The PDK used here is ASAP7 with modified .lib files: the timing, capacitance and power values were changed, while the .lef, .gds and wire RC files are unchanged. All results below are for the modified .lib, and differ from what the original PDK gives.

### config.mk
export PLATFORM = asap7
export DESIGN_NAME = traffic_phase_timer
export DESIGN_NICKNAME = d
export VERILOG_FILES = /design/src/rtl/traffic_phase_timer.sv
export SDC_FILE = /design/constraint.sdc
export NUM_CORES = 1
export LEC_CHECK = 0
export ABC_AREA = 1
export BUFFER_PORTS_ARGS = -buffer_cell BUFx4_ASAP7_75t_R
export CORE_MARGIN = 1
export CORE_UTILIZATION = 30
export CORNER = WC
export CTS_BUF_LIST = BUFx4_ASAP7_75t_R BUFx8_ASAP7_75t_R
export CTS_CLUSTER_SIZE = 14
export DETAILED_ROUTE_END_ITERATION = 7
export RECOVER_POWER = 50
export SYNTH_ARGS = -nofsm -noshare
export SYNTH_HDL_FRONTEND = slang
export SYNTH_SLANG_ARGS = --single-unit
export WC_NLDM_LIB_FILES = /design/modified/asap7sc7p5t_AO_RVT_SS_nldm_211120.lib /design/modified/asap7sc7p5t_INVBUF_RVT_SS_nldm_220122.lib /design/modified/asap7sc7p5t_OA_RVT_SS_nldm_211120.lib /design/modified/asap7sc7p5t_SIMPLE_RVT_SS_nldm_211120.lib /design/modified/asap7sc7p5t_SEQ_RVT_SS_nldm_220123.lib
### constraint.sdc
# times in ps, capacitances in fF
create_clock -name clock -period 1260 [get_ports clock]
set_input_delay 252 -clock clock [delete_from_list [all_inputs] [get_ports clock]]
set_output_delay 252 -clock clock [all_outputs]
set_load 0.5 [all_outputs]
### src/rtl/traffic_phase_timer.sv
// rtl/traffic_phase_timer.sv - tick-driven GREEN/YELLOW/RED phase sequencer with pedestrian red extension
module traffic_phase_timer #(
  parameter int CNT_W        = 8,
  parameter int GREEN_TICKS  = 20,
  parameter int YELLOW_TICKS = 4,
  parameter int RED_TICKS    = 16,
  parameter int PED_EXTEND   = 8
) (
  input  logic             clock,
  input  logic             reset_n,
  input  logic             enable,
  input  logic             tick,
  input  logic             hold,
  input  logic             ped_req,
  output logic             advance,
  output logic [1:0]       phase,
  output logic [CNT_W-1:0] remaining,
  output logic             ped_pending,
  output logic             ped_walk
);

  if (GREEN_TICKS < 1 || YELLOW_TICKS < 1 || RED_TICKS < 1 || PED_EXTEND < 1) begin : g_bad_ticks
    $error("traffic_phase_timer: every tick parameter must be at least 1");
  end
  if (longint'(RED_TICKS) + longint'(PED_EXTEND) > (longint'(1) << CNT_W)) begin : g_bad_width
    $error("traffic_phase_timer: extended red length does not fit in CNT_W");
  end

  typedef enum logic [1:0] {
    ST_INIT   = 2'b00,
    ST_GREEN  = 2'b01,
    ST_YELLOW = 2'b10,
    ST_RED    = 2'b11
  } phase_t;

  localparam logic [CNT_W-1:0] GREEN_LOAD   = CNT_W'(GREEN_TICKS - 1);
  localparam logic [CNT_W-1:0] YELLOW_LOAD  = CNT_W'(YELLOW_TICKS - 1);
  localparam logic [CNT_W-1:0] RED_LOAD     = CNT_W'(RED_TICKS - 1);
  localparam logic [CNT_W-1:0] RED_EXT_LOAD = CNT_W'(RED_TICKS + PED_EXTEND - 1);
  localparam logic [CNT_W-1:0] CNT_ONE      = CNT_W'(1);

  phase_t           state_q, state_d;
  logic [CNT_W-1:0] rem_q, rem_d;
  logic             adv_q, adv_d;
  logic             pend_q, pend_d;
  logic             walk_q, walk_d;
  logic             qual;
  logic             expire;
  logic             enter_red;

  always_ff @(posedge clock or negedge reset_n) begin
    if (!reset_n) begin
      state_q <= ST_INIT;
      rem_q   <= '0;
      adv_q   <= 1'b0;
      pend_q  <= 1'b0;
      walk_q  <= 1'b0;
    end else begin
      state_q <= state_d;
      rem_q   <= rem_d;
      adv_q   <= adv_d;
      pend_q  <= pend_d;
      walk_q  <= walk_d;
    end
  end

  always_comb begin
    state_d   = state_q;
    rem_d     = rem_q;
    adv_d     = 1'b0;
    walk_d    = walk_q;
    qual      = tick & enable & ~hold;
    expire    = qual & ((state_q == ST_INIT) | (rem_q == '0));
    enter_red = expire & (state_q == ST_YELLOW);

    if (expire) begin
      adv_d = 1'b1;
      unique case (state_q)
        ST_INIT, ST_RED: begin
          state_d = ST_GREEN;
          rem_d   = GREEN_LOAD;
          walk_d  = 1'b0;
        end
        ST_GREEN: begin
          state_d = ST_YELLOW;
          rem_d   = YELLOW_LOAD;
        end
        ST_YELLOW: begin
          state_d = ST_RED;
          // a press arriving on the very cycle red is chosen still earns the extension
          if (pend_q | ped_req) begin
            rem_d  = RED_EXT_LOAD;
            walk_d = 1'b1;
          end else begin
            rem_d  = RED_LOAD;
            walk_d = 1'b0;
          end
        end
      endcase
    end else if (qual) begin
      rem_d = rem_q - CNT_ONE;
    end

    pend_d = enter_red ? 1'b0 : (pend_q | ped_req);
  end

  assign advance     = adv_q;
  assign phase       = state_q;
  assign remaining   = rem_q;
  assign ped_pending = pend_q;
  assign ped_walk    = walk_q;

endmodule

### asap7_excerpts/config.mk
# From asap7/config.mk (excerpt)
# The design's config.mk overrides what is set with ?=.
export DONT_USE_CELLS          = *x1p*_ASAP7* *xp*_ASAP7*
export DONT_USE_CELLS          += SDF* ICG*
export IO_PLACER_H             ?= M4
export IO_PLACER_V             ?= M5
export PLACE_DENSITY ?= 0.60
export MIN_ROUTING_LAYER       ?= M2
export MIN_CLK_ROUTING_LAYER   ?= M4
export MAX_ROUTING_LAYER       ?= M7
### asap7_excerpts/tech.lef
# From asap7/lef/asap7_tech_1x_201209.lef (excerpt)
LAYER M1
  TYPE ROUTING ;
  DIRECTION VERTICAL ;
  PITCH 0.036 ;
  WIDTH 0.018 ;
END M1
LAYER M2
  TYPE ROUTING ;
  DIRECTION HORIZONTAL ;
  WIDTH 0.018 ;
  PITCH 0.045 0.036 ;
END M2
LAYER M3
  TYPE ROUTING ;
  DIRECTION VERTICAL ;
  PITCH 0.036 ;
  WIDTH 0.018 ;
END M3
LAYER M4
  TYPE ROUTING ;
  DIRECTION HORIZONTAL ;
  PITCH 0.048 ;
  WIDTH 0.024 ;
END M4
LAYER M5
  TYPE ROUTING ;
  DIRECTION VERTICAL ;
  PITCH 0.048 ;
  WIDTH 0.024 ;
END M5
LAYER M6
  TYPE ROUTING ;
  DIRECTION HORIZONTAL ;
  PITCH 0.064 ;
  WIDTH 0.032 ;
END M6
LAYER M7
  TYPE ROUTING ;
  DIRECTION VERTICAL ;
  PITCH 0.064 ;
  WIDTH 0.032 ;
  TYPE ROUTING ;
  DIRECTION VERTICAL ;
END M7
# From asap7/lef/asap7sc7p5t_28_R_1x_220121a.lef (excerpt)
SITE asap7sc7p5t
  CLASS CORE ;
  SIZE 0.054 BY 0.270 ;
END asap7sc7p5t
### asap7_excerpts/setRC.tcl
# From asap7/setRC.tcl (excerpt)
# Resistance in kohm and capacitance in fF, per um of wire. Final timing uses extracted values instead.
set_layer_rc -layer M2 -resistance 4.62311E-02 -capacitance 1.84542E-01
set_layer_rc -layer M3 -resistance 3.63251E-02 -capacitance 1.53955E-01
set_layer_rc -layer M4 -resistance 2.03083E-02 -capacitance 1.89434E-01
set_layer_rc -layer M5 -resistance 1.93005E-02 -capacitance 1.71593E-01
set_layer_rc -layer M6 -resistance 1.18619E-02 -capacitance 1.76146E-01
set_layer_rc -layer M7 -resistance 1.25311E-02 -capacitance 1.47030E-01
set_wire_rc -signal -resistance 3.23151E-02 -capacitance 1.73323E-01
set_wire_rc -clock -resistance 5.13971E-02 -capacitance 1.44549E-01
### asap7_excerpts/modified/cells.lib
/* modified .lib: these are not the original PDK's values */
/* Excerpt of the modified library that the flow read. It holds, for a selection of cell families,
   the type with the most instances after synthesis (run 1). Some cells of the worst setup path
   after synthesis (run 1) are included. Some of that path's arcs have their delay table, with only
   the index points near the path's slews and loads. Of an arc's conditions, only those that set its
   delay on the path are kept. The other tables are samples, cut to their first index points. Units
   and nominal conditions, the same in each file, are given once. Everything else is left out. */
/* /design/modified/asap7sc7p5t_AO_RVT_SS_nldm_211120.lib (modified) */
library (asap7sc7p5t_AO_RVT_SS_nldm_211120) {
  delay_model : table_lookup;
  capacitive_load_unit (1,ff);
  leakage_power_unit : "1pW";
  time_unit : "1ps";
  voltage_unit : "1V";
  nom_voltage : 0.63;
  lu_table_template (delay_template_7x7_x1) {
    variable_1 : input_net_transition;
    variable_2 : total_output_net_capacitance;
  }
  cell (AOI21x1_ASAP7_75t_R) {
    area : 0.11664;
    leakage_power () {
      value : 741.596;
    }
    pin (Y) {
      direction : output;
      function : "(!A1 * !B) + (!A2 * !B)";
      max_capacitance : 23.04;
      timing () {
        related_pin : "A1";
        timing_sense : negative_unate;
        timing_type : combinational;
        cell_rise (delay_template_7x7_x1) {
          index_1 ("5, 10, 20");
          index_2 ("0.36, 0.72");
          values ( \
            "16.2601, 19.5786", \
            "17.8651, 21.2078", \
            "20.9026, 24.4085" \
          );
        }
      }
    }
    pin (A1) {
      direction : input;
      capacitance : 0.813265;
    }
    pin (A2) {
      direction : input;
      capacitance : 0.699428;
    }
    pin (B) {
      direction : input;
      capacitance : 0.842417;
    }
  }
}
/* /design/modified/asap7sc7p5t_INVBUF_RVT_SS_nldm_220122.lib (modified) */
library (asap7sc7p5t_INVBUF_RVT_SS_nldm_211120) {
  lu_table_template (delay_template_7x7_x1) {
    variable_1 : input_net_transition;
    variable_2 : total_output_net_capacitance;
  }
  power_lut_template (power_template_7x7_x1) {
    variable_1 : input_transition_time;
    variable_2 : total_output_net_capacitance;
  }
  cell (BUFx6f_ASAP7_75t_R) {
    area : 0.1458;
    leakage_power () {
      value : 2376.24;
    }
    pin (Y) {
      direction : output;
      function : "A";
      max_capacitance : 184.32;
      timing () {
        related_pin : "A";
        timing_sense : positive_unate;
        timing_type : combinational;
        cell_rise (delay_template_7x7_x1) {
          index_1 ("20, 40, 80");
          index_2 ("2.88, 5.76, 11.52, 23.04");
          values ( \
            "36.2655, 41.4866, 50.749, 68.4063", \
            "45.4242, 50.6121, 60.008, 77.6528", \
            "58.3288, 63.7871, 73.3164, 91.0303" \
          );
        }
      }
    }
    pin (A) {
      direction : input;
      capacitance : 1.1752;
    }
  }
  cell (INVx1_ASAP7_75t_R) {
    area : 0.04374;
    leakage_power () {
      value : 374.794;
    }
    pin (Y) {
      direction : output;
      function : "!A";
      max_capacitance : 46.08;
      internal_power () {
        related_pin : "A";
        rise_power (power_template_7x7_x1) {
          index_1 ("5, 10, 20");
          index_2 ("0.72, 1.44");
          values ( \
            "0.105466, 0.107094", \
            "0.102451, 0.104772", \
            "0.0989968, 0.100601" \
          );
        }
      }
    }
    pin (A) {
      direction : input;
      capacitance : 0.572978;
    }
  }
  cell (INVx2_ASAP7_75t_R) {
    area : 0.05832;
    pin (Y) {
      direction : output;
      function : "!A";
      max_capacitance : 92.16;
      timing () {
        related_pin : "A";
        timing_sense : negative_unate;
        timing_type : combinational;
        cell_fall (delay_template_7x7_x1) {
          index_1 ("5, 10, 20");
          index_2 ("1.44, 2.88");
          values ( \
            "9.10158, 13.3009", \
            "11.2615, 15.4708", \
            "15.0761, 19.9871" \
          );
        }
      }
    }
    pin (A) {
      direction : input;
      capacitance : 1.09827;
    }
  }
  cell (INVx6_ASAP7_75t_R) {
    area : 0.11664;
    pin (Y) {
      direction : output;
      function : "!A";
      max_capacitance : 368.64;
      timing () {
        related_pin : "A";
        timing_sense : negative_unate;
        timing_type : combinational;
        cell_fall (delay_template_7x7_x1) {
          index_1 ("80, 160");
          index_2 ("5.76, 11.52");
          values ( \
            "31.1712, 42.748", \
            "42.049, 58.4209" \
          );
        }
      }
    }
    pin (A) {
      direction : input;
      capacitance : 3.19959;
    }
  }
}
/* /design/modified/asap7sc7p5t_OA_RVT_SS_nldm_211120.lib (modified) */
library (asap7sc7p5t_OA_RVT_SS_nldm_211120) {
  lu_table_template (delay_template_7x7_x1) {
    variable_1 : input_net_transition;
    variable_2 : total_output_net_capacitance;
  }
  power_lut_template (power_template_7x7_x1) {
    variable_1 : input_transition_time;
    variable_2 : total_output_net_capacitance;
  }
  cell (OAI21x1_ASAP7_75t_R) {
    area : 0.11664;
    leakage_power () {
      value : 1298.26;
    }
    pin (Y) {
      direction : output;
      function : "(!A1 * !A2) + (!B)";
      max_capacitance : 46.08;
      timing () {
        related_pin : "B";
        timing_sense : negative_unate;
        timing_type : combinational;
        when : "(!A1 * A2)";
        cell_rise (delay_template_7x7_x1) {
          index_1 ("20, 40, 80");
          index_2 ("0.72, 1.44, 2.88, 5.76, 11.52");
          values ( \
            "10.7641, 13.2008, 17.1452, 24.8789, 40.1101", \
            "14.209, 17.6121, 22.88, 30.9876, 46.3504", \
            "18.4724, 23.2937, 30.7878, 42.0125, 58.8272" \
          );
        }
      }
      internal_power () {
        related_pin : "B";
        when : "(!A1 * A2)";
        rise_power (power_template_7x7_x1) {
          index_1 ("5, 10");
          index_2 ("0.72, 1.44");
          values ( \
            "0.247297, 0.250391", \
            "0.242902, 0.245989" \
          );
        }
      }
    }
    pin (A1) {
      direction : input;
      capacitance : 1.00768;
    }
    pin (A2) {
      direction : input;
      capacitance : 0.85688;
    }
    pin (B) {
      direction : input;
      capacitance : 1.14421;
    }
  }
}
/* /design/modified/asap7sc7p5t_SIMPLE_RVT_SS_nldm_211120.lib (modified) */
library (asap7sc7p5t_SIMPLE_RVT_SS_nldm_211120) {
  lu_table_template (delay_template_7x7_x1) {
    variable_1 : input_net_transition;
    variable_2 : total_output_net_capacitance;
  }
  cell (AND2x2_ASAP7_75t_R) {
    area : 0.08748;
    leakage_power () {
      value : 1829.35;
    }
    pin (Y) {
      direction : output;
      function : "(A * B)";
      max_capacitance : 92.16;
      timing () {
        related_pin : "A";
        timing_sense : positive_unate;
        timing_type : combinational;
        cell_rise (delay_template_7x7_x1) {
          index_1 ("5, 10, 20");
          index_2 ("1.44, 2.88");
          values ( \
            "27.765, 33.3322", \
            "29.1641, 34.7286", \
            "31.7345, 37.2816" \
          );
        }
      }
    }
    pin (A) {
      direction : input;
      capacitance : 0.469871;
    }
    pin (B) {
      direction : input;
      capacitance : 0.514907;
    }
  }
  cell (NAND2x1_ASAP7_75t_R) {
    area : 0.08748;
    leakage_power () {
      value : 469.154;
    }
    pin (Y) {
      direction : output;
      function : "(!A) + (!B)";
      max_capacitance : 46.08;
      timing () {
        related_pin : "B";
        timing_sense : negative_unate;
        timing_type : combinational;
        cell_fall (delay_template_7x7_x1) {
          index_1 ("40, 80");
          index_2 ("0.72, 1.44");
          values ( \
            "23.2613, 29.9117", \
            "29.7762, 38.8989" \
          );
        }
      }
    }
    pin (A) {
      direction : input;
      capacitance : 0.878654;
    }
    pin (B) {
      direction : input;
      capacitance : 0.878222;
    }
  }
  cell (NAND3x2_ASAP7_75t_R) {
    area : 0.2916;
    pin (Y) {
      direction : output;
      function : "(!A) + (!B) + (!C)";
      max_capacitance : 92.16;
      timing () {
        related_pin : "A";
        timing_sense : negative_unate;
        timing_type : combinational;
        cell_rise (delay_template_7x7_x1) {
          index_1 ("5, 10, 20, 40");
          index_2 ("2.88, 5.76, 11.52");
          values ( \
            "26.1633, 38.8302, 63.5399", \
            "28.1552, 40.983, 65.9622", \
            "32.7906, 45.6278, 70.6362", \
            "42.099, 54.8271, 80.0822" \
          );
        }
      }
    }
    pin (A) {
      direction : input;
      capacitance : 2.34388;
    }
    pin (B) {
      direction : input;
      capacitance : 2.28881;
    }
    pin (C) {
      direction : input;
      capacitance : 2.09596;
    }
  }
  cell (NOR2x1_ASAP7_75t_R) {
    area : 0.08748;
    leakage_power () {
      value : 1014.4;
    }
    pin (Y) {
      direction : output;
      function : "(!A * !B)";
      max_capacitance : 46.08;
      timing () {
        related_pin : "A";
        timing_sense : negative_unate;
        timing_type : combinational;
        cell_rise (delay_template_7x7_x1) {
          index_1 ("5, 10, 20");
          index_2 ("0.72, 1.44, 2.88");
          values ( \
            "12.2713, 16.3634, 24.4583", \
            "13.7076, 17.83, 25.9582", \
            "16.1939, 20.3472, 28.5248" \
          );
        }
      }
    }
    pin (A) {
      direction : input;
      capacitance : 0.949607;
    }
    pin (B) {
      direction : input;
      capacitance : 0.965211;
    }
  }
  cell (OR2x2_ASAP7_75t_R) {
    area : 0.08748;
    leakage_power () {
      value : 881.184;
    }
    pin (Y) {
      direction : output;
      function : "(A) + (B)";
      max_capacitance : 92.16;
      timing () {
        related_pin : "A";
        timing_sense : positive_unate;
        timing_type : combinational;
        cell_rise (delay_template_7x7_x1) {
          index_1 ("5, 10");
          index_2 ("1.44, 2.88, 5.76");
          values ( \
            "27.2998, 32.8529, 42.9034", \
            "29.2705, 34.8183, 44.9005" \
          );
        }
      }
    }
    pin (A) {
      direction : input;
      capacitance : 0.350045;
    }
    pin (B) {
      direction : input;
      capacitance : 0.360248;
    }
  }
  cell (TIEHIx1_ASAP7_75t_R) {
    area : 0.04374;
    leakage_power () {
      value : 0.54169;
    }
    pin (H) {
      direction : output;
      function : "1";
    }
  }
  cell (XOR2x2_ASAP7_75t_R) {
    area : 0.16038;
    leakage_power () {
      value : 1579.93;
    }
    pin (Y) {
      direction : output;
      function : "(A * !B) + (!A * B)";
      max_capacitance : 92.16;
      timing () {
        related_pin : "A";
        timing_sense : positive_unate;
        timing_type : combinational;
        when : "!B";
        cell_rise (delay_template_7x7_x1) {
          index_1 ("5, 10, 20");
          index_2 ("1.44, 2.88, 5.76");
          values ( \
            "38.552, 45.6777, 57.9553", \
            "40.2519, 47.3624, 59.6313", \
            "43.1802, 50.2905, 62.5396" \
          );
        }
      }
    }
    pin (A) {
      direction : input;
      capacitance : 0.872673;
    }
    pin (B) {
      direction : input;
      capacitance : 0.928191;
    }
  }
}
/* /design/modified/asap7sc7p5t_SEQ_RVT_SS_nldm_220123.lib (modified) */
library (asap7sc7p5t_SEQ_RVT_SS_nldm_220123) {
  lu_table_template (delay_template_7x7) {
    variable_1 : input_net_transition;
    variable_2 : total_output_net_capacitance;
  }
  power_lut_template (passive_power_template_7x1) {
    variable_1 : input_transition_time;
  }
  cell (DFFASRHQNx1_ASAP7_75t_R) {
    area : 0.37908;
    leakage_power () {
      value : 3083.38;
    }
    pin (QN) {
      direction : output;
      function : "IQN";
      max_capacitance : 46.08;
      timing () {
        related_pin : "CLK";
        timing_sense : non_unate;
        timing_type : rising_edge;
        cell_rise (delay_template_7x7) {
          index_1 ("5, 10, 20");
          index_2 ("0.72, 1.44");
          values ( \
            "105.576, 116.959", \
            "108.154, 119.558", \
            "113.36, 124.775" \
          );
        }
      }
    }
    pin (CLK) {
      direction : input;
      capacitance : 0.429642;
      internal_power () {
        when : "(!D * !RESETN * !SETN * !QN)";
        rise_power (passive_power_template_7x1) {
          index_1 ("5, 10, 20");
          values ( \
            "0.326893, 0.324472, 0.320637" \
          );
        }
      }
    }
    pin (D) {
      direction : input;
      capacitance : 0.522533;
    }
    pin (RESETN) {
      direction : input;
      capacitance : 0.696985;
    }
    pin (SETN) {
      direction : input;
      capacitance : 1.01615;
    }
    ff (IQN,IQNN) {
      clear : "!SETN";
      clocked_on : "CLK";
      next_state : "!D";
      preset : "!RESETN";
    }
  }
}
Results with the modified .lib:
The excerpt's cells in the synthesized netlist (run 1):

Instances and area
* INVx1: number 20, total area 0.875 sq um
* DFFASRHQNx1: number 13, total area 4.928 sq um
* OAI21x1: number 12, total area 1.400 sq um
* NAND2x1: number 9, total area 0.787 sq um
* NOR2x1: number 9, total area 0.787 sq um
* AND2x2: number 7, total area 0.612 sq um
* XOR2x2: number 3, total area 0.481 sq um
* BUFx6f: number 2, total area 0.292 sq um
* AOI21x1: number 2, total area 0.233 sq um
* INVx2: number 2, total area 0.117 sq um
* NAND3x2: number 1, total area 0.292 sq um
* INVx6: number 1, total area 0.117 sq um
* OR2x2: number 1, total area 0.087 sq um
* TIEHIx1: number 1, total area 0.044 sq um
* types not in the excerpt (9): number 12, total area 1.356 sq um
* total: number 95, total area 12.408 sq um

Slew, load and delay along the worst setup path after synthesis (run 1):

Ideal clock, no wire load.

* path kind: input to register
* arrival at the input port: 252.0 ps

Arc by arc
* INVx2: timing arc A -> Y, edges rise -> fall, input transition 0.0 ps, fanout 1, output load 2.34 fF, arc delay 9.6 ps
* NAND3x2: timing arc A -> Y, edges fall -> rise, input transition 15.2 ps, fanout 7, output load 7.84 fF, arc delay 52.4 ps
* INVx6: timing arc A -> Y, edges rise -> fall, input transition 100.0 ps, fanout 8, output load 7.53 fF, arc delay 37.8 ps
* OAI21x1: timing arc B -> Y, edges fall -> rise, input transition 41.6 ps, fanout 4, output load 4.80 fF, arc delay 28.7 ps
* BUFx6f: timing arc A -> Y, edges rise -> rise, input transition 65.9 ps, fanout 10, output load 9.51 fF, arc delay 65.3 ps
* NAND2x1: timing arc B -> Y, edges rise -> fall, input transition 41.7 ps, fanout 1, output load 1.14 fF, arc delay 27.5 ps
* OAI21x1: timing arc B -> Y, edges fall -> rise, input transition 30.3 ps, fanout 1, output load 0.52 fF, arc delay 11.7 ps

* arrival time: 485.1 ps
* data required time: 1208.7 ps
* setup slack: 723.5 ps

Results with the modified .lib:
==> summary.md, run 1 <==
| Metric | Value |
|---|---|
| Routed Antenna Nets | 0 |
| Num CTS Buffers | 3 |
| Post-Route WL | slightly above 200 µm |
| Worst Path Required | 1008 ps |
| Pre-CTS WS | between 600 and 700 ps |
| Initial core utilization | 31.4% |
| Area delta synth->final | 28.8% |
| Worst-path clk slew | about 37 ps |
| Pleak | 99.7 nW |
| R2R setup slack | 750 ps |
| Syn Area/Cell | 0.131 µm² |
| Crit-path max FO | 3 |
| Reg2Reg Launch Point | remaining[1]$_DFFE_PN0P_ |
| Post_cts resized | 0 |
| Sequential power share | 38.7% |
| CTS H-tree lvls | 1 |
| Vias in the first global route | roughly 870 |
| CP Capture Type | output port |
| Fmax | 1560 MHz |
| Final Net Count | 134 |
| Core Area | 39.6 µm² |
| Longest Clk Path Bufs | 2 |
| Dpl cells | 169 |
| Tightest Hold Check Type | reg -> reg |
| Worst setup margin | 621 ps |
| Fin crit share | 50.7% |
| Final Max Tran Viols | 0 |
| Root Driver | BUFx4 |
| P per Cell Area | between 3000 and 4000 mW/mm² |
| 1st-pass router iterations | 2 |
| Port bufs | 18 |
| CP arrival | 387 ps |
| Crit path kind | reg -> out |
| Ant. Diodes | 0 |
| Worst Tran Pin Value | roughly 180 ps |
| Hold path depth | 3 |
| Final Hold Violating Endpoints | 0 |
| First-pass GRT wire length | 343 µm |
| Total power | 0.0000617 W |
| Die area | around 71 µm² |
| Largest net degree at the start of global routing | 14 |
| Post-CTS Hold Fix Bufs | 0 |
| Die width | between 8 and 9 µm |
| Yosys warns | 1 |
| DR WL/cell | around 1.2 µm |
| CP startpoint kind | flop |
| Clock latency at the later pin of the worst-skew pair | ~100 ps |
| Top-level I/O count | 19 |
| Final setup viols | 0 |
| Slew HR | between 40 and 50% |
| Share of layout cells above drive strength 1 | 30.7% |
| FF-to-FF End | ped_pending$_DFF_PN0_ |
| Largest cells by area after synthesis | DFFASRHQNx1, OAI21x1, INVx1 |
| Post-synth top area share | 39.7% |
| Hold Path Sink | ped_walk$_DFFE_PN0P_ |
| Net Sw Frac | 32.9% |
| Vias | 803 |
| Mapped Cells | 95 |
| # rows | 23 |
| Worst reg2reg path depth | 7 |
| Synth area leader | DFFASRHQNx1 |
| HP Start | ped_walk$_DFFE_PN0P_ |
| WHS | 119 ps |
| Peak VDD IR | 0.840 mV |
| Clock skew | 4.23 ps |
| Synthesized cell area | 12.4 µm² |
| Non-Filler Instances | 173 |
| Initial DRC Count | 12 |
| Clock sinks | 13 |
| Gr usage total | 3.94% |
| Total global routing overflow | 0 |
| RSZ-0062 raised after global routing | false |
| Internal power | 0.0000413 W |
| Chip height | 8.43 µm |
| Hpwl dp | 168 µm |
| CTS tree | built |
| Distinct cells, synth | 23 |
| Clock share of power | 12.1% |
| Combinational share of power | 49.2% |
| Total of max-cap violations | 0 |
| # Post-CTS Setup Buffers | 0 |
| Vias per cell | 4.64 |
| Status | finished, final reports clean |
| Crit path time final | 639 ps |
| Net Switching | 0.0000203 W |
| Routability cong. | 0.492 |
| #FFs+latches synth | 13 |
| TNS Setup | 0 ps |
| Sequential share of the synthesized area | 39.7% |
| Drc violations | 0 |
registers in the layout (all words and copies together), names as in the netlist:
signal       count
remaining        8
phase            2
advance          1
ped_pending      1
ped_walk         1
Yosys cell counts, drive strengths merged:
library cell and number:
AND2 8, INV 24, OA21 1, BUF 2, OR3 1, NOR2 10, DFFASRHQN 13, XOR2 3
OR2 1, NAND2 10, AO21 1, TIEHI 1, NAND3 1, AND3 3, AOI21 2, OAI21 12
OAI22 2
through the flow:
stage	instance area, µm²	utilization [%]
final	16.0	40.4
after global routing	16.0	40.4
after CTS	16.2	41.0
after detailed placement	15.8	40.0
after global placement	15.8	40.0
after floorplan	12.9	-
worst max-delay path, stage by stage (launching register included):
cell,delay [ps]
DFFASRHQNx1,156
INVx1,59
BUFx4,73
cell type report:
class                           count  area, µm²
Clock buffer                        4      0.408
Fill cell                         214       23.6
Inverter                           24       1.11
Multi-Input combinational cell     55       5.82
Sequential cell                    13       4.93
Tap cell                           46       1.34
Tie cell                           13      0.569
Timing Repair Buffer               18       1.81
metal layers:
metal / routed length (µm) / GRT usage (%)
M2: 75 / 7.31
M3: 97 / 8.06
M4: 18 / 1.50
M5: 13 / 2.52
M6: 0 / 0
M7: 0 / 0
how the worst max path moves through the flow:
stage,cells after the start,from,end
final,2,phase[0]$_DFFE_PN0P_,phase[0]
after global routing,2,phase[1]$_DFFE_PN0P_,phase[1]
after CTS,2,phase[0]$_DFFE_PN0P_,phase[0]
after detailed placement,7,enable,ped_pending$_DFF_PN0_
after global placement,7,enable,ped_pending$_DFF_PN0_
after floorplan,7,hold,phase[0]$_DFFE_PN0P_
placed cells by master (no fill, tap or decap):
cell / count
INVx2: 1
AND3x1: 3
INVx1: 22
NAND2x1: 9
BUFx2: 1
INVx4: 1
AOI21x1: 2
NOR2x2: 1
NAND3x1: 1
AND2x2: 7
AO21x1: 1
XOR2x2: 3
NAND2x2: 1
DFFASRHQNx1: 13
OA21x2: 1
OAI21x1: 12
AND2x4: 1
TIEHIx1: 13
NOR2x1: 9
OR3x1: 1
OR2x2: 1
BUFx4: 21
OAI22x1: 2
power groups by stage:
stage | clock network (W) | logic (W) | registers (W)
finish | 0.00000747 | 0.0000304 | 0.0000239
global route | 0.00000795 | 0.0000321 | 0.0000241
CTS | 0.00000766 | 0.0000310 | 0.0000239
detailed placement | 0 | 0.0000308 | 0.0000243
global placement | 0 | 0.0000307 | 0.0000243
floorplan | 0 | 0.0000237 | 0.0000239
logic make-up (layout without fill, tap and decap cells):
group	after synthesis	in the layout	share of synthesized area [%]
AO/OA/AOI/OAI	18	18	17.0
buffers and inverters	26	46	12.0
AND/OR/NAND/NOR	34	34	27.0
other	1	13	0.353
XOR/XNOR	3	3	3.88
flip-flops	13	13	39.7
No activity file was read; power rests on OpenSTA's default activity.
==> run 2: changes to the inputs <==
- clock period: 1260 -> 640 ps (I/O delays scaled with it)
Results with the modified .lib:
==> summary.md, run 2 (synthesized netlist as in run 1, its figures left out) <==
| Metric | Value |
|---|---|
| Post-Route WL | 205 µm (was 203 µm) |
| TNS Setup | 0 ps (unchanged) |
| Max FFs per register | 8 (unchanged) |
| Most frequent cells in the layout | BUFx4, INVx1, DFFASRHQNx1, TIEHIx1, OAI21x1 (was INVx1, BUFx4, DFFASRHQNx1, TIEHIx1, OAI21x1) |
| Final Max Tran Viols | 0 (unchanged) |
| CTS H-tree lvls | 1 (unchanged) |
| Clock sinks | 13 (unchanged) |
| Final Net Count | 134 (unchanged) |
| Vias in the first global route | 849 (was 868) |
| Root Driver | BUFx4 (unchanged) |
| Post_cts resized | 0 (unchanged) |
| Routability cong. | 0.492 (unchanged) |
| CP arrival | 590 ps (was 387 ps) |
| Routed Antenna Nets | 0 (unchanged) |
| Post-CTS Hold Fix Bufs | 0 (unchanged) |
| Share of layout cells above drive strength 1 | 32.3% (was 30.7%) |
| CTS tree | built (unchanged) |
| Initial core utilization | 31.4% (unchanged) |
| CP startpoint kind | flop (unchanged) |
| Pleak | 102 nW (was 99.7 nW) |
| Tightest Hold Check Type | in -> async (was reg -> reg) |
| Gr usage total | 4.01% (was 3.94%) |
| P per Cell Area | 7500 mW/mm² (was 3860 mW/mm²) |
| Die area | 71.1 µm² (unchanged) |
| Fin crit share | 81.5% |
| CP Capture Type | flop (was output port) |
| Largest net degree at the start of global routing | 14 (unchanged) |
| Die width | 8.43 µm (unchanged) |
| Area delta synth->final | 30.1% (was 28.8%) |
| Reg2Reg Launch Point | remaining[1]$_DFFE_PN0P_ (unchanged) |
| Final Hold Violating Endpoints | 0 (unchanged) |
| Worst Tran Pin Value | 181 ps (was 183 ps) |
| DR WL/cell | 1.18 µm (was 1.17 µm) |
| FF-to-FF End | ped_pending$_DFF_PN0_ (unchanged) |
| Worst-path clk slew | 37 ps (about the same) |
| Port bufs | 18 (unchanged) |
| Ant. Diodes | 0 (unchanged) |
| Top-level I/O count | 19 (unchanged) |
| Hpwl dp | 167 µm (was 168 µm) |
| 1st-pass router iterations | 2 (unchanged) |
| Worst reg2reg path depth | 7 (unchanged) |
| Num CTS Buffers | 3 (unchanged) |
| Chip height | 8.43 µm (unchanged) |
| Clock skew | 4.04 ps (was 4.23 ps) |
| Crit-path max FO | 13 (was 3) |
| RSZ-0062 raised after global routing | false (unchanged) |
| R2R setup slack | 118 ps (was 750 ps) |
| Crit path time final | 522 ps |
| Clock latency at the later pin of the worst-skew pair | 100 ps (about the same) |
| Total global routing overflow | 0 (unchanged) |
| Initial DRC Count | 21 (was 12) |
| Status | finished, final reports clean (unchanged) |
| Commonest non-fill, non-tap cell in the layout | BUFx4 (was INVx1) |
| Fmax | 1920 MHz |
| Core Area | 39.6 µm² (unchanged) |
| # rows | 23 (unchanged) |
| # Post-CTS Setup Buffers | 0 (unchanged) |
| Crit path kind | reg -> reg (was reg -> out) |
| First-pass GRT wire length | 347 µm (was 343 µm) |
| Worst Path Required | 709 ps (was 1008 ps) |
| Final setup viols | 0 (unchanged) |
| Peak VDD IR | 1.51 mV (was 0.840 mV) |
| Total of max-cap violations | 0 (unchanged) |
| Fin util | 40.8% (was 40.4%) |
| Longest Clk Path Bufs | 2 (unchanged) |
| Slew HR | 43.6% (was 42.9%) |
| Vias | 808 (was 803) |
| Vias per cell | 4.67 (was 4.64) |
| Drc violations | 0 (unchanged) |
## run 2: cell count changes in the layout (fill, tap and decap cells not counted)
cell,previous run,this run
NAND2x2,1,0
NAND3x1,1,0
NAND3x2,0,1
INVx6,0,1
INVx2,1,2
INVx1,22,20
NAND2x1,9,10
## run 2: power breakdown
part | switching, W | internal [W] | leakage [nW]
clock network | 0.00000616 | 0.00000853 | 2.77
registers | 0.00000684 | 0.0000401 | 22.2
logic | 0.0000267 | 0.0000325 | 76.9
## run 2: metal layers
metal / vias to the layer above / GRT usage (%) / routed length [µm]
M7: - / 0 / 0
M6: 0 / 0 / 0
M5: 0 / 2.65 / 14
M4: 16 / 1.56 / 14
M3: 32 / 7.97 / 99
M2: 428 / 7.64 / 76
M1: 332 / - / -
## run 2: worst max-delay path by stage
| stage | startpoint | endpoint | slack (ps) | cells past startpoint |
|---|---|---|---|---|
| finish | remaining[1]$_DFFE_PN0P_ | ped_pending$_DFF_PN0_ | 118 | 7 |
| global route | remaining[2]$_DFFE_PN0P_ | ped_pending$_DFF_PN0_ | 97 | 7 |
| CTS | phase[0]$_DFFE_PN0P_ | phase[0] | 123 | 2 |
| detailed placement | enable | ped_pending$_DFF_PN0_ | 130 | 7 |
| global placement | remaining[3]$_DFFE_PN0P_ | ped_pending$_DFF_PN0_ | 136 | 7 |
| floorplan | remaining[1]$_DFFE_PN0P_ | phase[0]$_DFFE_PN0P_ | 199 | 7 |
## run 2: area by class of cell
type                       instances  area (µm²)
multi-input combinational         55        5.89
timing repair buffer              18        1.81
sequential                        13        4.93
fill                             212        23.4
tie                               13       0.569
tap                               46        1.34
inverter                          24        1.20
clock buffer                       4       0.408
## run 2: metrics by stage
step | hold WS (ps) | cell area, µm² | worst slack [ps] | power (W) | instances
3_5_place_dp | 122 | 15.8 | 130 | 0.000108 | 169
4_1_cts | 21.3 | 16.2 | 123 | 0.000123 | 173
3_3_place_gp | 121 | 15.8 | 136 | 0.000108 | 169
2_1_floorplan | 88.5 | 12.9 | 199 | 0.0000937 | 107
6_report | 23.9 | 16.1 | 118 | 0.000121 | 173
5_1_grt | 23.3 | 16.1 | 97.4 | 0.000126 | 173
## run 2: worst max-delay path, stage by stage (launching register included)
cell,delay [ps]
DFFASRHQNx1,165
AND2x4,54
NAND2x1,42
NOR2x1,27
OAI21x1,87
NOR2x1,51
OR2x2,47
INVx1,15
==> run 3: changes to the inputs <==
- ABC_AREA: 1 -> 0
- clock period: 640 -> 439 ps (I/O delays scaled with it)
Results with the modified .lib:
==> summary.md, run 3 <==
| Metric | Value |
|---|---|
| Sequential share of the synthesized area | 43.9% (was 39.7%) |
| Die width | 8.12 µm (was 8.43 µm) |
| Die area | 65.9 µm² (was 71.1 µm²) |
| Vias in the first global route | 912 (was 849) |
| Worst setup margin | -2.89 ps (was 118 ps) |
| Synthesized cell area | 11.2 µm² (was 12.4 µm²) |
| DR WL/cell | 1.36 µm (was 1.18 µm) |
| Crit path time final | 442 ps |
| Vias | 971 (was 808) |
| Post-synth top area share | 43.9% (was 39.7%) |
| Final Max Tran Viols | 0 (unchanged) |
| Count leader, synth | INVx1 (unchanged) |
| CP Capture Type | output port (was flop) |
| Drc violations | 0 (unchanged) |
| Crit-path max FO | 2 (was 13) |
| 1st-pass router iterations | 1 (was 2) |
| CTS tree | built (unchanged) |
| Fin util | 49.3% (was 40.8%) |
| Failing checks | negative setup slack |
| Largest net degree at the start of global routing | 14 (unchanged) |
| Chip height | 8.12 µm (was 8.43 µm) |
| Largest cells by area after synthesis | DFFASRHQNx1, INVx1, XNOR2x2 (was DFFASRHQNx1, OAI21x1, INVx1) |
| Total power | 0.000146 W (was 0.000121 W) |
| Ys async rst share | 100% (unchanged) |
| Prevailing post-synth register cell | DFFASRHQNx1 (unchanged) |
| Pre-CTS WS | 27.5 ps (was 130 ps) |
| Core Area | 35.9 µm² (was 39.6 µm²) |
| M3 WL | 134 µm (was 99 µm) |
| Clock latency at the later pin of the worst-skew pair | 99 ps (was 100 ps) |
| Crit path kind | reg -> out (was reg -> reg) |
| WHS | 16.6 ps (was 23.9 ps) |
| Area delta synth->final | 57.7% (was 30.1%) |
| Yosys warns | 1 (unchanged) |
| Slew HR | 61.7% (was 43.6%) |
| Pleak | 127 nW (was 102 nW) |
| Initial core utilization | 31.3% (was 31.4%) |
| Mapped Cells | 82 (was 95) |
| M2 WL | 96 µm (was 76 µm) |
| Clock sinks | 13 (unchanged) |
| Clock skew | 3.52 ps (was 4.04 ps) |
| Max FFs per register | 8 (unchanged) |
| Ant. Diodes | 0 (unchanged) |
| Routability cong. | 0.483 (was 0.492) |
| Gr usage total | 4.75% (was 4.01%) |
| Tightest Hold Check Type | in -> async (unchanged) |
| Slowest Stage Delay on Critical Path | 144 ps (was 165 ps) |
| CP startpoint kind | flop (unchanged) |
| Hpwl dp | 186 µm (was 167 µm) |
| Worst Tran Pin Value | 123 ps (was 181 ps) |
| CTS H-tree lvls | 1 (unchanged) |
| Num CTS Buffers | 3 (unchanged) |
| Commonest non-fill, non-tap cell in the layout | BUFx2 (was BUFx4) |
| Post-Route WL | 251 µm (was 205 µm) |
| Top-level I/O count | 19 (unchanged) |
| Worst-path clk slew | 36 ps (was 37 ps) |
| WL M4 | 12 µm (was 14 µm) |
| RSZ-0062 raised after global routing | true (was false) |
| Longest Clk Path Bufs | 2 (unchanged) |
| Total of max-cap violations | 0 (unchanged) |
| CP max-delay cell | DFFASRHQNx1 (unchanged) |
| Post-route design area | 17.7 µm² (was 16.1 µm²) |
| Peak VDD IR | 2.02 mV (was 1.51 mV) |
| #FFs+latches synth | 13 (unchanged) |
| Fin crit share | 101% |
| Worst Path Required | 351 ps (was 709 ps) |
| Share of layout cells above drive strength 1 | 57.9% (was 32.3%) |
| Synth area leader | DFFASRHQNx1 (unchanged) |
| Root Driver | BUFx4 (unchanged) |
| P per Cell Area | 8280 mW/mm² (was 7500 mW/mm²) |
| Total global routing overflow | 0 (unchanged) |
| Syn Area/Cell | 0.137 µm² (was 0.131 µm²) |
| Routed Antenna Nets | 0 (unchanged) |
| Distinct cells, synth | 31 (was 23) |
| Initial DRC Count | 0 (was 21) |
| Status | finished, violations left (was finished, final reports clean) |
| Final setup viols | 3 (was 0) |
| Final Hold Violating Endpoints | 0 (unchanged) |
| Critical path cell sequence | BUFx3 -> INVx2 -> BUFx6f (was AND2x4 -> NAND2x1 -> NOR2x1 -> OAI21x1 -> NOR2x1 -> OR2x2 -> INVx1) |
| Final Net Count | 147 (was 134) |
| CP arrival | 354 ps (was 590 ps) |
| Placed Instance Area | 15.1 µm² (was 15.8 µm²) |
| Most frequent cells after synthesis | INVx1, DFFASRHQNx1, AND2x2 (was INVx1, DFFASRHQNx1, OAI21x1) |
| Most frequent cells in the layout | BUFx2, BUFx4, DFFASRHQNx1, TIEHIx1, INVx1 (was BUFx4, INVx1, DFFASRHQNx1, TIEHIx1, OAI21x1) |
| # rows | 22 (was 23) |
| Vias per cell | 5.28 (was 4.67) |
| Port bufs | 18 (unchanged) |
| Fmax | 2260 MHz |
| First-pass GRT wire length | 397 µm (was 347 µm) |
## run 3: cell families after synthesis
family / share of synthesized area, %
flops: 43.9
other cells: 0.390
buf+inv: 10.4
compound gates: 15.2
xor+xnor: 5.71
simple gates: 24.4
## run 3: final cells by class
class / count / area [µm²]
clock buffers: 4 / 0.408
fillers: 193 / 18.2
inverters: 20 / 1.04
multi-input cells: 45 / 5.32
flip-flops and latches: 13 / 4.93
well taps: 44 / 1.28
tie cells: 13 / 0.569
repair buffers: 45 / 4.16
## run 3: layer usage
layer  global-route usage [%]  up-vias  part of all wire (%)
M7                          0        -                     0
M6                          0        0                     0
M5                       1.57        0                   2.8
M4                      0.999       14                   4.8
M3                       11.1       45                    53
M2                       9.25      539                    38
M1                          -      373                     -
## run 3: path summary, 6_finish.rpt
| kind | startpoint | end | slack, ps | cells after the start |
|---|---|---|---|---|
| worst max register to register | remaining[6]$_DFFE_PN0P_ | remaining[1]$_DFFE_PN0P_ | -0.1 | 6 |
| worst max-delay path | remaining[6]$_DFFE_PN0P_ | remaining[6] | -3 | 3 |
| min in group clock | ped_req | ped_pending$_DFF_PN0_ | 27 | 2 |
| worst min-delay path | reset_n | phase[1]$_DFFE_PN0P_ | 17 | 2 |
| max in group asynchronous | reset_n | remaining[0]$_DFFE_PN0P_ | 382 | 2 |
| worst min register to register | ped_walk$_DFFE_PN0P_ | ped_walk$_DFFE_PN0P_ | 108 | 1 |
## run 3: metrics by stage
step / cells / TNS (ps)
after detailed placement: 159 / 0
final: 184 / -4.10
after global routing: 184 / -70.9
after floorplan: 94 / -1.17
after CTS: 179 / 0
after global placement: 159 / 0
## run 3: timing repair
| action | in CTS | in global routing |
|---|---|---|
| setup buffers | 15 | 5 |
| endpoints found under the setup margin | 9 | 16 |
| hold buffers | 1 | 0 |
| endpoints found under the hold margin | 13 | 0 |
| resized for setup | 18 | 10 |
| pin swaps | 0 | 4 |
## run 3: power by group
part           internal (W)  switching (W)  leakage, nW  total [W]
logic             0.0000425      0.0000238         96.8  0.0000664
registers         0.0000543     0.00000442         27.1  0.0000587
clock network     0.0000124     0.00000891         2.77  0.0000214
## run 3: critical path, delay by kind of cell (launching register included)
family,cells,cell delay (ps)
buffers and inverters,3,111
DFF,1,144
